[src/rtl/tri_bus_ctrl.sv]
// Half-duplex serial controller feeding a tri-state buffer stage: drives a word MSB-first,
// releases the line for a turnaround gap, then samples the far end's reply.
//
// state  | meaning
// IDLE   | line released, tx_ready high, waiting for a handshake
// DRIVE  | buffer enabled, shifting the transmit word out, collision-checked per bit
// TURN   | line released for TURN_CYCLES before listening (or before IDLE after a collision)
// LISTEN | line released, sampling the reply at the end of every bit period
module tri_bus_ctrl #(
  parameter int WIDTH       = 8,
  parameter int BIT_CYCLES  = 4,
  parameter int TURN_CYCLES = 2
) (
  input  logic             clk,
  input  logic             rst_n,
  input  logic [WIDTH-1:0] tx_data,
  input  logic             tx_valid,
  output logic             tx_ready,
  output logic             bus_i,
  output logic             bus_c,
  input  logic             bus_in,
  output logic [WIDTH-1:0] rx_data,
  output logic             rx_valid,
  output logic             col_err
);

  localparam int CMAX = (BIT_CYCLES > TURN_CYCLES) ? BIT_CYCLES : TURN_CYCLES;
  localparam int CW   = (CMAX > 1) ? $clog2(CMAX) : 1;
  localparam int BW   = (WIDTH > 1) ? $clog2(WIDTH) : 1;

  localparam logic [CW-1:0] BIT_LAST  = CW'(BIT_CYCLES - 1);
  localparam logic [CW-1:0] TURN_LAST = CW'(TURN_CYCLES - 1);
  localparam logic [BW-1:0] WORD_LAST = BW'(WIDTH - 1);

  typedef enum logic [1:0] {IDLE, DRIVE, TURN, LISTEN} state_t;

  state_t           state_q, state_d;
  logic [CW-1:0]    cyc_q, cyc_d;
  logic [BW-1:0]    bit_q, bit_d;
  logic [WIDTH-1:0] tx_sh_q, tx_sh_d;
  logic [WIDTH-2:0] rx_sh_q, rx_sh_d;
  logic [WIDTH-1:0] rx_data_q, rx_data_d;
  logic [WIDTH-1:0] rx_next;
  logic             bus_i_q, bus_i_d;
  logic             bus_c_q, bus_c_d;
  logic             rx_valid_q, rx_valid_d;
  logic             col_err_q, col_err_d;
  logic             abort_q, abort_d;
  logic             sync_meta_q, sync_in_q;

  // Two-flop synchronizer on the asynchronous line readback
  always_ff @(posedge clk or negedge rst_n) begin
    if (!rst_n) begin
      sync_meta_q <= 1'b0;
      sync_in_q   <= 1'b0;
    end else begin
      sync_meta_q <= bus_in;
      sync_in_q   <= sync_meta_q;
    end
  end

  always_ff @(posedge clk or negedge rst_n) begin
    if (!rst_n) begin
      state_q    <= IDLE;
      cyc_q      <= '0;
      bit_q      <= '0;
      tx_sh_q    <= '0;
      rx_sh_q    <= '0;
      rx_data_q  <= '0;
      bus_i_q    <= 1'b0;
      bus_c_q    <= 1'b0;
      rx_valid_q <= 1'b0;
      col_err_q  <= 1'b0;
      abort_q    <= 1'b0;
    end else begin
      state_q    <= state_d;
      cyc_q      <= cyc_d;
      bit_q      <= bit_d;
      tx_sh_q    <= tx_sh_d;
      rx_sh_q    <= rx_sh_d;
      rx_data_q  <= rx_data_d;
      bus_i_q    <= bus_i_d;
      bus_c_q    <= bus_c_d;
      rx_valid_q <= rx_valid_d;
      col_err_q  <= col_err_d;
      abort_q    <= abort_d;
    end
  end

  always_comb begin
    state_d    = state_q;
    cyc_d      = cyc_q;
    bit_d      = bit_q;
    tx_sh_d    = tx_sh_q;
    rx_sh_d    = rx_sh_q;
    rx_data_d  = rx_data_q;
    bus_i_d    = bus_i_q;
    bus_c_d    = bus_c_q;
    rx_valid_d = 1'b0;
    col_err_d  = 1'b0;
    abort_d    = abort_q;
    rx_next    = {rx_sh_q, sync_in_q};

    case (state_q)
      IDLE: begin
        bus_i_d = 1'b0;
        bus_c_d = 1'b0;
        if (tx_valid) begin
          state_d = DRIVE;
          tx_sh_d = tx_data;
          bus_i_d = tx_data[WIDTH-1];
          bus_c_d = 1'b1;
          cyc_d   = '0;
          bit_d   = '0;
          abort_d = 1'b0;
        end
      end

      DRIVE: begin
        if (cyc_q == BIT_LAST) begin
          cyc_d = '0;
          // Readback lags by the synchronizer depth; by the last cycle of a bit it has settled
          if (sync_in_q != bus_i_q) begin
            state_d   = TURN;
            col_err_d = 1'b1;
            abort_d   = 1'b1;
            bus_c_d   = 1'b0;
            bus_i_d   = 1'b0;
            bit_d     = '0;
          end else if (bit_q == WORD_LAST) begin
            state_d = TURN;
            bus_c_d = 1'b0;
            bus_i_d = 1'b0;
            bit_d   = '0;
          end else begin
            bit_d   = bit_q + BW'(1);
            tx_sh_d = {tx_sh_q[WIDTH-2:0], tx_sh_q[WIDTH-1]};
            bus_i_d = tx_sh_q[WIDTH-2];
          end
        end else begin
          cyc_d = cyc_q + CW'(1);
        end
      end

      TURN: begin
        if (cyc_q == TURN_LAST) begin
          cyc_d   = '0;
          state_d = abort_q ? IDLE : LISTEN;
        end else begin
          cyc_d = cyc_q + CW'(1);
        end
      end

      LISTEN: begin
        if (cyc_q == BIT_LAST) begin
          cyc_d   = '0;
          rx_sh_d = rx_next[WIDTH-2:0];
          if (bit_q == WORD_LAST) begin
            state_d    = IDLE;
            rx_data_d  = rx_next;
            rx_valid_d = 1'b1;
            bit_d      = '0;
          end else begin
            bit_d = bit_q + BW'(1);
          end
        end else begin
          cyc_d = cyc_q + CW'(1);
        end
      end

      default: begin
        state_d = IDLE;
        bus_i_d = 1'b0;
        bus_c_d = 1'b0;
      end
    endcase
  end

  assign tx_ready = (state_q == IDLE);
  assign bus_i    = bus_i_q;
  assign bus_c    = bus_c_q;
  assign rx_data  = rx_data_q;
  assign rx_valid = rx_valid_q;
  assign col_err  = col_err_q;

endmodule

[config.mk]
export PLATFORM = ihp-sg13g2
export DESIGN_NAME = tri_bus_ctrl
export DESIGN_NICKNAME = d
export VERILOG_FILES = /design/src/rtl/tri_bus_ctrl.sv
export SDC_FILE = /design/constraint.sdc
export NUM_CORES = 1
export LEC_CHECK = 0
export BUFFER_PORTS_ARGS = -buffer_cell sg13g2_buf_4
export CORE_MARGIN = 22
export CORE_UTILIZATION = 55
export DETAILED_ROUTE_END_ITERATION = 6
export HOLD_SLACK_MARGIN = 0.02
export PLACE_DENSITY_LB_ADDON = 0.15
export SLEW_MARGIN = 20
export SYNTH_ARGS = -nofsm -noshare
export SYNTH_HDL_FRONTEND = slang
export SYNTH_SLANG_ARGS = --single-unit
[constraint.sdc]
create_clock -name clk -period 1.7 [get_ports clk]
set_clock_uncertainty 0.2 [all_clocks]
set_input_delay 0.085 -clock clk [delete_from_list [all_inputs] [get_ports clk]]
set_output_delay 0.085 -clock clk [all_outputs]
set_load 0.02 [all_outputs]
Yosys cells after proc, flatten, opt, wreduce, memory -nomap -nowiden --
Index checks and enable logic that the tools add are counted.
Cells by class: bitwise logic cells 0, shifts and indexed selects 0, muxes and demuxes 44, order comparisons 0, multiply operators 0, divide/modulo/power cells 0, eq/ne operators 16, add/sub/neg operators 2, reductions and logical operators 12
Operator list (number):
- 2-to-1 mux 8 bit | 4
- 2-to-1 mux 2 bit | 11
- 2-to-1 mux 1 bit | 17
- != test 2 bit, second input constant | 8
- case mux 8 bit (2 select lines) | 1
- 2-to-1 mux 3 bit | 5
- case mux 3 bit (3 select lines) | 1
- case mux 2 bit (4 select lines) | 1
- AND reduction 4 bit | 2
- equality test 2 bit, second input constant | 3
- case mux 1 bit (2 select lines) | 3
- case mux 2 bit (3 select lines) | 1
- AND reduction 3 bit | 2
- AND reduction 6 bit | 1
- AND reduction 5 bit | 1
- equality test 2 x 1 -> 1 bit, second input constant | 2
- AND reduction 2 bit | 2
- adder 3 x 1 -> 3 bit, second input constant | 1
- equality test 3 bit, second input constant | 1
- != test 3 bit, second input constant | 1
- nonzero test 3 bit | 1
- adder 2 x 1 -> 2 bit, second input constant | 1
- zero test 2 bit | 1
- nonzero test 2 bit | 1
- 2 further kinds | 2
Storage, ports and cells: latch bits 0, flip-flop bits (word level) 37, RAM bits 0, bits in read-only memories 0, word-level logic and storage cells 87, memories 0, input port bits 12

Longest topological paths before layout --
Gate-level depths: netlist (run 1).
depth in word-level cells 5, depth in mapped cells 6, gate-level depth less buffers 4

Worst setup path before layout (run 1) --
OpenSTA, ideal clock, no wires.
path kind register -> register, start reg cyc_q[0], end reg rx_data_q[0] (netlist: rx_data[0]), setup slack 0.504 ns, cell stages (with the launch flop) 7, path buffers 2, setup time 0.122 ns, arrival 0.874 ns, cell sequence dfrbpq_1 > buf_8 > and3_2 > nand2_2 > nor2_2 > buf_8 > mux2_1
On the way: longest elaborated chain between the ends 2
Ends and longest elaborated chain:
- start, declared | line 38 | logic [CW-1:0] cyc_q, cyc_d;
- start signal, assigned | line 77 | cyc_q <= cyc_d;
- equality test 2 bit | line 155 | if (cyc_q == BIT_LAST) begin
- AND reduction 3 bit (no line)
- end signal, assigned | line 81 | rx_data_q <= rx_data_d;
- end, declared | line 42 | logic [WIDTH-1:0] rx_data_q, rx_data_d;
Every way passes these cells. A chain may end at the register's enable or synchronous reset.

Worst setup path in the final report (run 1) --
start reg state_q[0], end reg tx_sh_q[5]
On the way: longest elaborated chain between the ends 3
Ends and longest elaborated chain:
- start, declared | line 37 | state_t state_q, state_d;
- start signal, assigned | line 76 | state_q <= state_d;
- equality test 2 x 1 -> 1 bit / zero test 2 bit (equally long branches) | line 104 | case (state_q)
- != test 2 bit (no line) / nonzero test 2 bit (equally long branches)
- AND reduction 5 bit (no line)
- end signal, assigned | line 79 | tx_sh_q <= tx_sh_d;
- end, declared | line 40 | logic [WIDTH-1:0] tx_sh_q, tx_sh_d;
Parallel ways exist; a longest one is shown, timed or not.

==> flow_metrics.env, run 1 <==
export IMPL_boundaryPins=25
export IMPL_path_max_fanout=8
export IMPL_ys_ff_latch=37
export IMPL_cp_end_kind="register"
export IMPL_antenna_found_initial=0
export IMPL_track_usage_pct=5.52
export IMPL_rsz0062_at_grt="no"
export IMPL_start_util_pct=57.2
export IMPL_drv_slew=0
export IMPL_hold_viol=0
export IMPL_cts_sinks=37
export IMPL_p_switching_uw=708
export IMPL_grt_ovfl_total=0
export IMPL_synthFlopType="dfrbpq_1"
export IMPL_power_frac_seq_pct=60.8
export IMPL_slew_headroom_pct=82.4
export IMPL_grt_pass1_vias=1321
export IMPL_synth_area_per_cell_um2=20.3
export IMPL_synth_cell_types=28
export IMPL_gp_congestion=0.484
export IMPL_post_drt_wl_per_cell_um=25.1
export IMPL_fin_crit_ns=1.51
export IMPL_synth_compound_area_share_pct=13.7
export IMPL_postCtsSetupBuffers=0
export IMPL_synth_nets=163
export IMPL_final_util_pct=69.6
export IMPL_syn_area_um2=3060
export IMPL_yosysTopAreaCellShare_pct=59.3
export IMPL_synth_cells=151
export IMPL_path_class="reg2reg"
export IMPL_switching_share_pct=25.2
export IMPL_drv_cap=0
export IMPL_cts_resized=0
export IMPL_p_per_area_nw_per_um2=755
export IMPL_yosys_warnings=1
export IMPL_cp_start_kind="register"
export IMPL_crit_required_ns=1.58
export IMPL_wl_metal2_um=2840
export IMPL_comb_power_share_pct=25.1
export IMPL_drtIter0Drc=141
export IMPL_cts_hold_buf=12
export IMPL_insertedDiodeCount=0
export IMPL_synth_area_leaders="dfrbpq_1 (59%), mux2_1 (8.9%), o21ai_1 (5.6%), nand2b_1 (3.0%), a22oi_1 (2.8%)"
export IMPL_synth_mux_area_share_pct=8.90
export IMPL_grt_max_degree=9
export IMPL_worstMarginPinSlew_ns=0.442
export IMPL_clk_insertion_delay_late_ns=0.22
export IMPL_layout_drive_gt1_share_pct=18.6
export IMPL_yosys_area_top_type="dfrbpq_1"
export IMPL_p_int_mw=2.10
export IMPL_areaGrowthSynthToFinish_pct=21.6
export IMPL_cp_data_arrival_time_ns=1.40
export IMPL_synth_xor_area_share_pct=0.949
export IMPL_numCtsBuffers=9
export IMPL_reg2reg_to="tx_sh_q[5]"
export IMPL_crit_path_end="tx_sh_q[5]"
export IMPL_status="finished, final reports clean"
export IMPL_vias=1276
export IMPL_viasPerCell=6.25
export IMPL_cts_htree_levels=3
export IMPL_metal3_length_um=2170
export IMPL_cts_root_buf="buf_4"
export IMPL_die_h_um=119
export IMPL_rows=19
export IMPL_fin_nets=215
export IMPL_ys_seq_area_share_pct=59.3
export IMPL_routed_wl_um=5120
export IMPL_crit_start="state_q[0]"
export IMPL_ant_nets=0
export IMPL_synth_comb_area_leader="compound AO/OA/AOI/OAI gates"
export IMPL_hpwlAfterDp_um=3700
export IMPL_grt_first_pass_wirelength_um=8380
export IMPL_metal4WireLength_um=116
export IMPL_rr_startpoint="state_q[0]"
export IMPL_die_area_um2=14100
export IMPL_die_x_um=119
export IMPL_clockPowerShare_pct=14.1
export IMPL_clkTransAtPathRegs_ns=0.04
export IMPL_drv_fanout=0
export IMPL_drt_first_pass_iters=4
export IMPL_power_leakage_nw=130
export IMPL_synth_simple_area_share_pct=11.0
export IMPL_cts_tree="done"
export IMPL_yosysMostFrequentCell="dfrbpq_1"
export IMPL_min_path_type="reg2reg"
export IMPL_ys_top_cells_by_count="dfrbpq_1 (37), o21ai_1 (19), mux2_1 (15)"
export IMPL_setup_tns_ns=0
export IMPL_setup_violations_final=0
export IMPL_taps=0
export IMPL_portBuffers=24
export IMPL_period_share_pct=89.0
export IMPL_drcViolationCount=0
export IMPL_reg2reg_slack_ns=0.19
export IMPL_min_from="abort_q"
export IMPL_fmax_ghz=0.661
export IMPL_cts_max_path_buffers=2
export IMPL_core_area_um2=5340
export IMPL_peakVddDrop_mv=4.70
export IMPL_ff2ff_path_depth=5
[critical path: stages (launching register included)]
cell and delay [ns]:
dfrbpq_1 0.22, buf_1 0.17, nor2b_1 0.16, nand3_1 0.30
o21ai_1 0.21, a22oi_1 0.11
[power by group through the flow]
stage | Clock (mW) | Combinational, mW | Sequential, mW
2_1_floorplan | 0 | 0.529 | 1.69
3_3_place_gp | 0 | 0.651 | 1.71
3_5_place_dp | 0 | 0.672 | 1.72
4_1_cts | 0.403 | 0.699 | 1.71
5_1_grt | 0.434 | 0.783 | 1.73
6_report | 0.395 | 0.706 | 1.71
[cell families after synthesis]
kind of cell | count (synthesis)
flip-flops | 37
AND/OR/NAND/NOR | 36
multiplexers | 15
AO/OA/AOI/OAI | 41
XOR/XNOR | 2
buffers and inverters | 20
[metrics by stage]
| step | instance area [um^2] | total power [mW] | worst slack (ns) | hold WS [ns] | cells |
|---|---|---|---|---|---|
| global placement | 3380 | 2.36 | 0.309 | -0.0209 | 180 |
| global route | 3720 | 2.95 | 0.0698 | 0.108 | 204 |
| finish | 3720 | 2.81 | 0.187 | 0.0983 | 204 |
| floorplan | 3060 | 2.22 | 0.504 | -0.0828 | 151 |
| CTS | 3720 | 2.81 | 0.236 | 0.101 | 204 |
| detailed placement | 3380 | 2.39 | 0.262 | -0.0210 | 180 |
[placed cells by master (no fill, tap or decap)]
cell / n
a21o_1: 6
a21oi_1: 6
a21oi_2: 1
a221oi_1: 1
a22oi_1: 8
and2_1: 2
and3_1: 1
and3_2: 1
buf_1: 13
buf_4: 33
dfrbpq_1: 37
dlygate4sd3_1: 12
inv_1: 15
mux2_1: 15
nand2_1: 4
nand2_2: 1
nand2b_1: 10
nand3_1: 3
nand3b_1: 1
nand4_1: 2
nor2_1: 1
nor2_2: 2
nor2b_1: 2
nor3_1: 5
o21ai_1: 19
or2_1: 1
xnor2_1: 2
[how the worst min path moves through the flow]
stage             endpoint  slack (ns)  depth (start not counted)
3_5_place_dp   sync_meta_q       -0.02                          1
5_1_grt        sync_meta_q        0.11                          2
3_3_place_gp   sync_meta_q       -0.02                          1
6_report           abort_q         0.1                          2
2_1_floorplan  sync_meta_q       -0.08                          0
4_1_cts            abort_q        0.10                          2
[flip-flops by register name (all words and copies together), names as in the netlist]
name / cells
bit_q: 3
sync_in_q: 1
abort_q: 1
col_err: 1
cyc_q: 2
state_q: 2
rx_sh_q: 7
bus_c: 1
tx_sh_q: 8
bus_i: 1
sync_meta_q: 1
rx_valid: 1
rx_data: 8
[layer usage]
metal | track usage [%] | up-vias | share of wire (%)
Metal1 | - | 666 | -
Metal2 | 14.5 | 584 | 55
Metal3 | 8.38 | 26 | 42
Metal4 | 0 | 0 | 2.3
Metal5 | 0 | - | 0
[cell type report]
| cell class | instances | area (um^2) |
|---|---|---|
| inverters | 12 | 65.3 |
| multi-input cells | 94 | 1060 |
| clock buffers | 9 | 131 |
| repair buffers | 49 | 639 |
| fillers | 238 | 1620 |
| clock inverters | 3 | 16.3 |
| flip-flops and latches | 37 | 1810 |
Power figures use the tool's default switching activity.
==> run 2, diff against run 1 <==
Settings changed: CORE_UTILIZATION 55 to 51.
Clock period 1.7 ns to 1.3 ns, I/O delays scaled along.
==> run 2 against run 1 <==
  * Hold slack improved by 0.0083 ns
  * Critical path depth is the same
  * Critical path type unchanged
  * Sequential power grew 30%
  * Highest routed layer unchanged
  * Critical endpoint is now rx_data[6]
  * Combinational power increased by 41%
  * Register-to-register slack worse by 0.10 ns
  * Maximum frequency rose by 24%
  * Global-route usage down 0.096 points
==> flow_metrics.env, run 2 (synthesis results as in run 1) <==
export IMPL_die_area_um2=14800
export IMPL_routed_wl_um=5190
export IMPL_numCtsBuffers=9
export IMPL_reg2reg_slack_ns=0.08
export IMPL_core_area_um2=5840
export IMPL_rr_startpoint="state_q[0]"
export IMPL_power_mw=3.73
export IMPL_drv_slew=0
export IMPL_crit_required_ns=1.21
export IMPL_antenna_found_initial=0
export IMPL_drt_first_pass_iters=4
export IMPL_crit_path_end="rx_data[6]"
export IMPL_crit_start="state_q[0]"
export IMPL_cts_root_buf="buf_4"
export IMPL_vias=1298
export IMPL_hold_slack_ns=0.107
export IMPL_ant_nets=0
export IMPL_reg2reg_to="rx_data[6]"
export IMPL_rows=20
export IMPL_clkTransAtPathRegs_ns=0.04
export IMPL_insertedDiodeCount=0
export IMPL_cts_max_path_buffers=2
export IMPL_boundaryPins=25
export IMPL_cts_sinks=37
export IMPL_drcViolationCount=0
export IMPL_fin_crit_ns=1.22
export IMPL_clk_insertion_delay_late_ns=0.23
export IMPL_grt_ovfl_total=0
export IMPL_drtIter0Drc=114
export IMPL_gp_congestion=0.481
export IMPL_taps=0
export IMPL_start_util_pct=52.4
export IMPL_cp_start_kind="register"
export IMPL_layout_drive_gt1_share_pct=20.8
export IMPL_hpwlAfterDp_um=3680
export IMPL_post_drt_wl_per_cell_um=24.0
export IMPL_grt_pass1_vias=1366
export IMPL_grt_first_pass_wirelength_um=8450
export IMPL_die_x_um=121
export IMPL_power_leakage_nw=156
export IMPL_mostFrequentLayoutCells="dfrbpq_1 (35), buf_4 (35), buf_1 (20)"
export IMPL_grt_max_degree=9
export IMPL_ff2ff_path_depth=5
export IMPL_die_h_um=121
export IMPL_period_share_pct=93.6
export IMPL_path_class="reg2reg"
export IMPL_portBuffers=24
export IMPL_track_usage_pct=5.42
export IMPL_cts_tree="done"
export IMPL_peakVddDrop_mv=7.02
export IMPL_cp_end_kind="register"
export IMPL_viasPerCell=6.01
export IMPL_min_from="tx_sh_q[4]"
export IMPL_drv_cap=0
export IMPL_cts_htree_levels=3
export IMPL_worstMarginPinSlew_ns=0.225
export IMPL_fmax_ghz=0.821
export IMPL_cp_data_arrival_time_ns=1.12
export IMPL_areaGrowthSynthToFinish_pct=25.3
export IMPL_p_per_area_nw_per_um2=974
export IMPL_path_max_fanout=7
export IMPL_min_path_type="reg2reg"
export IMPL_slew_headroom_pct=91.0
export IMPL_hold_viol=0
export IMPL_setup_violations_final=0
export IMPL_fin_nets=227
export IMPL_status="finished, final reports clean"
export IMPL_drv_fanout=0
run 2: worst min-delay path by stage:
stage,depth (start not counted),to,slack (ns)
floorplan,0,sync_meta_q,-0.10
global placement,1,sync_meta_q,-0.04
detailed placement,1,sync_meta_q,-0.04
CTS,2,sync_meta_q,0.1
global route,2,sync_meta_q,0.09
finish,2,tx_sh_q[4],0.11
run 2: timing repair:
action	in CTS	in global routing
gates resized for setup	0	3
setup endpoints to repair	0	15
setup buffers	0	4
hold endpoints to repair	27	0
hold buffers	12	0
run 2: area by class of cell:
class	instances	area, um^2
fillers	266	2010
flip-flops and latches	37	1820
multi-input cells	94	1060
repair buffers	61	746
clock buffers	9	131
inverters	12	65.3
clock inverters	3	16.3
run 2: through the flow:
step           util [%]  instances  setup slack, ns  TNS, ns  area (um^2)
2_1_floorplan         -        151            0.104        0         3060
3_3_place_gp       59.0        188           0.0531        0         3450
3_5_place_dp       59.0        188           0.0520        0         3450
4_1_cts            64.9        212           0.0365        0         3790
5_1_grt            65.6        216          -0.0126  -0.0162         3830
6_report           65.6        216           0.0826        0         3830
run 2: worst max-delay path: stages, from the launching register on:
cell      delay (ns)
dfrbpq_2        0.22
and3_2          0.17
nand2_2         0.07
nor2_2          0.11
buf_4           0.16
mux2_1          0.16
run 2: power by group:
| group | internal, mW | switching (mW) |
|---|---|---|
| Combinational | 0.485 | 0.509 |
| Sequential | 2.05 | 0.162 |
| Clock | 0.260 | 0.262 |
run 2: layer usage:
layer | routed length (um) | track usage [%]
Metal5 | 0 | 0
Metal4 | 182 | 0
Metal3 | 2230 | 8.60
Metal2 | 2780 | 13.7
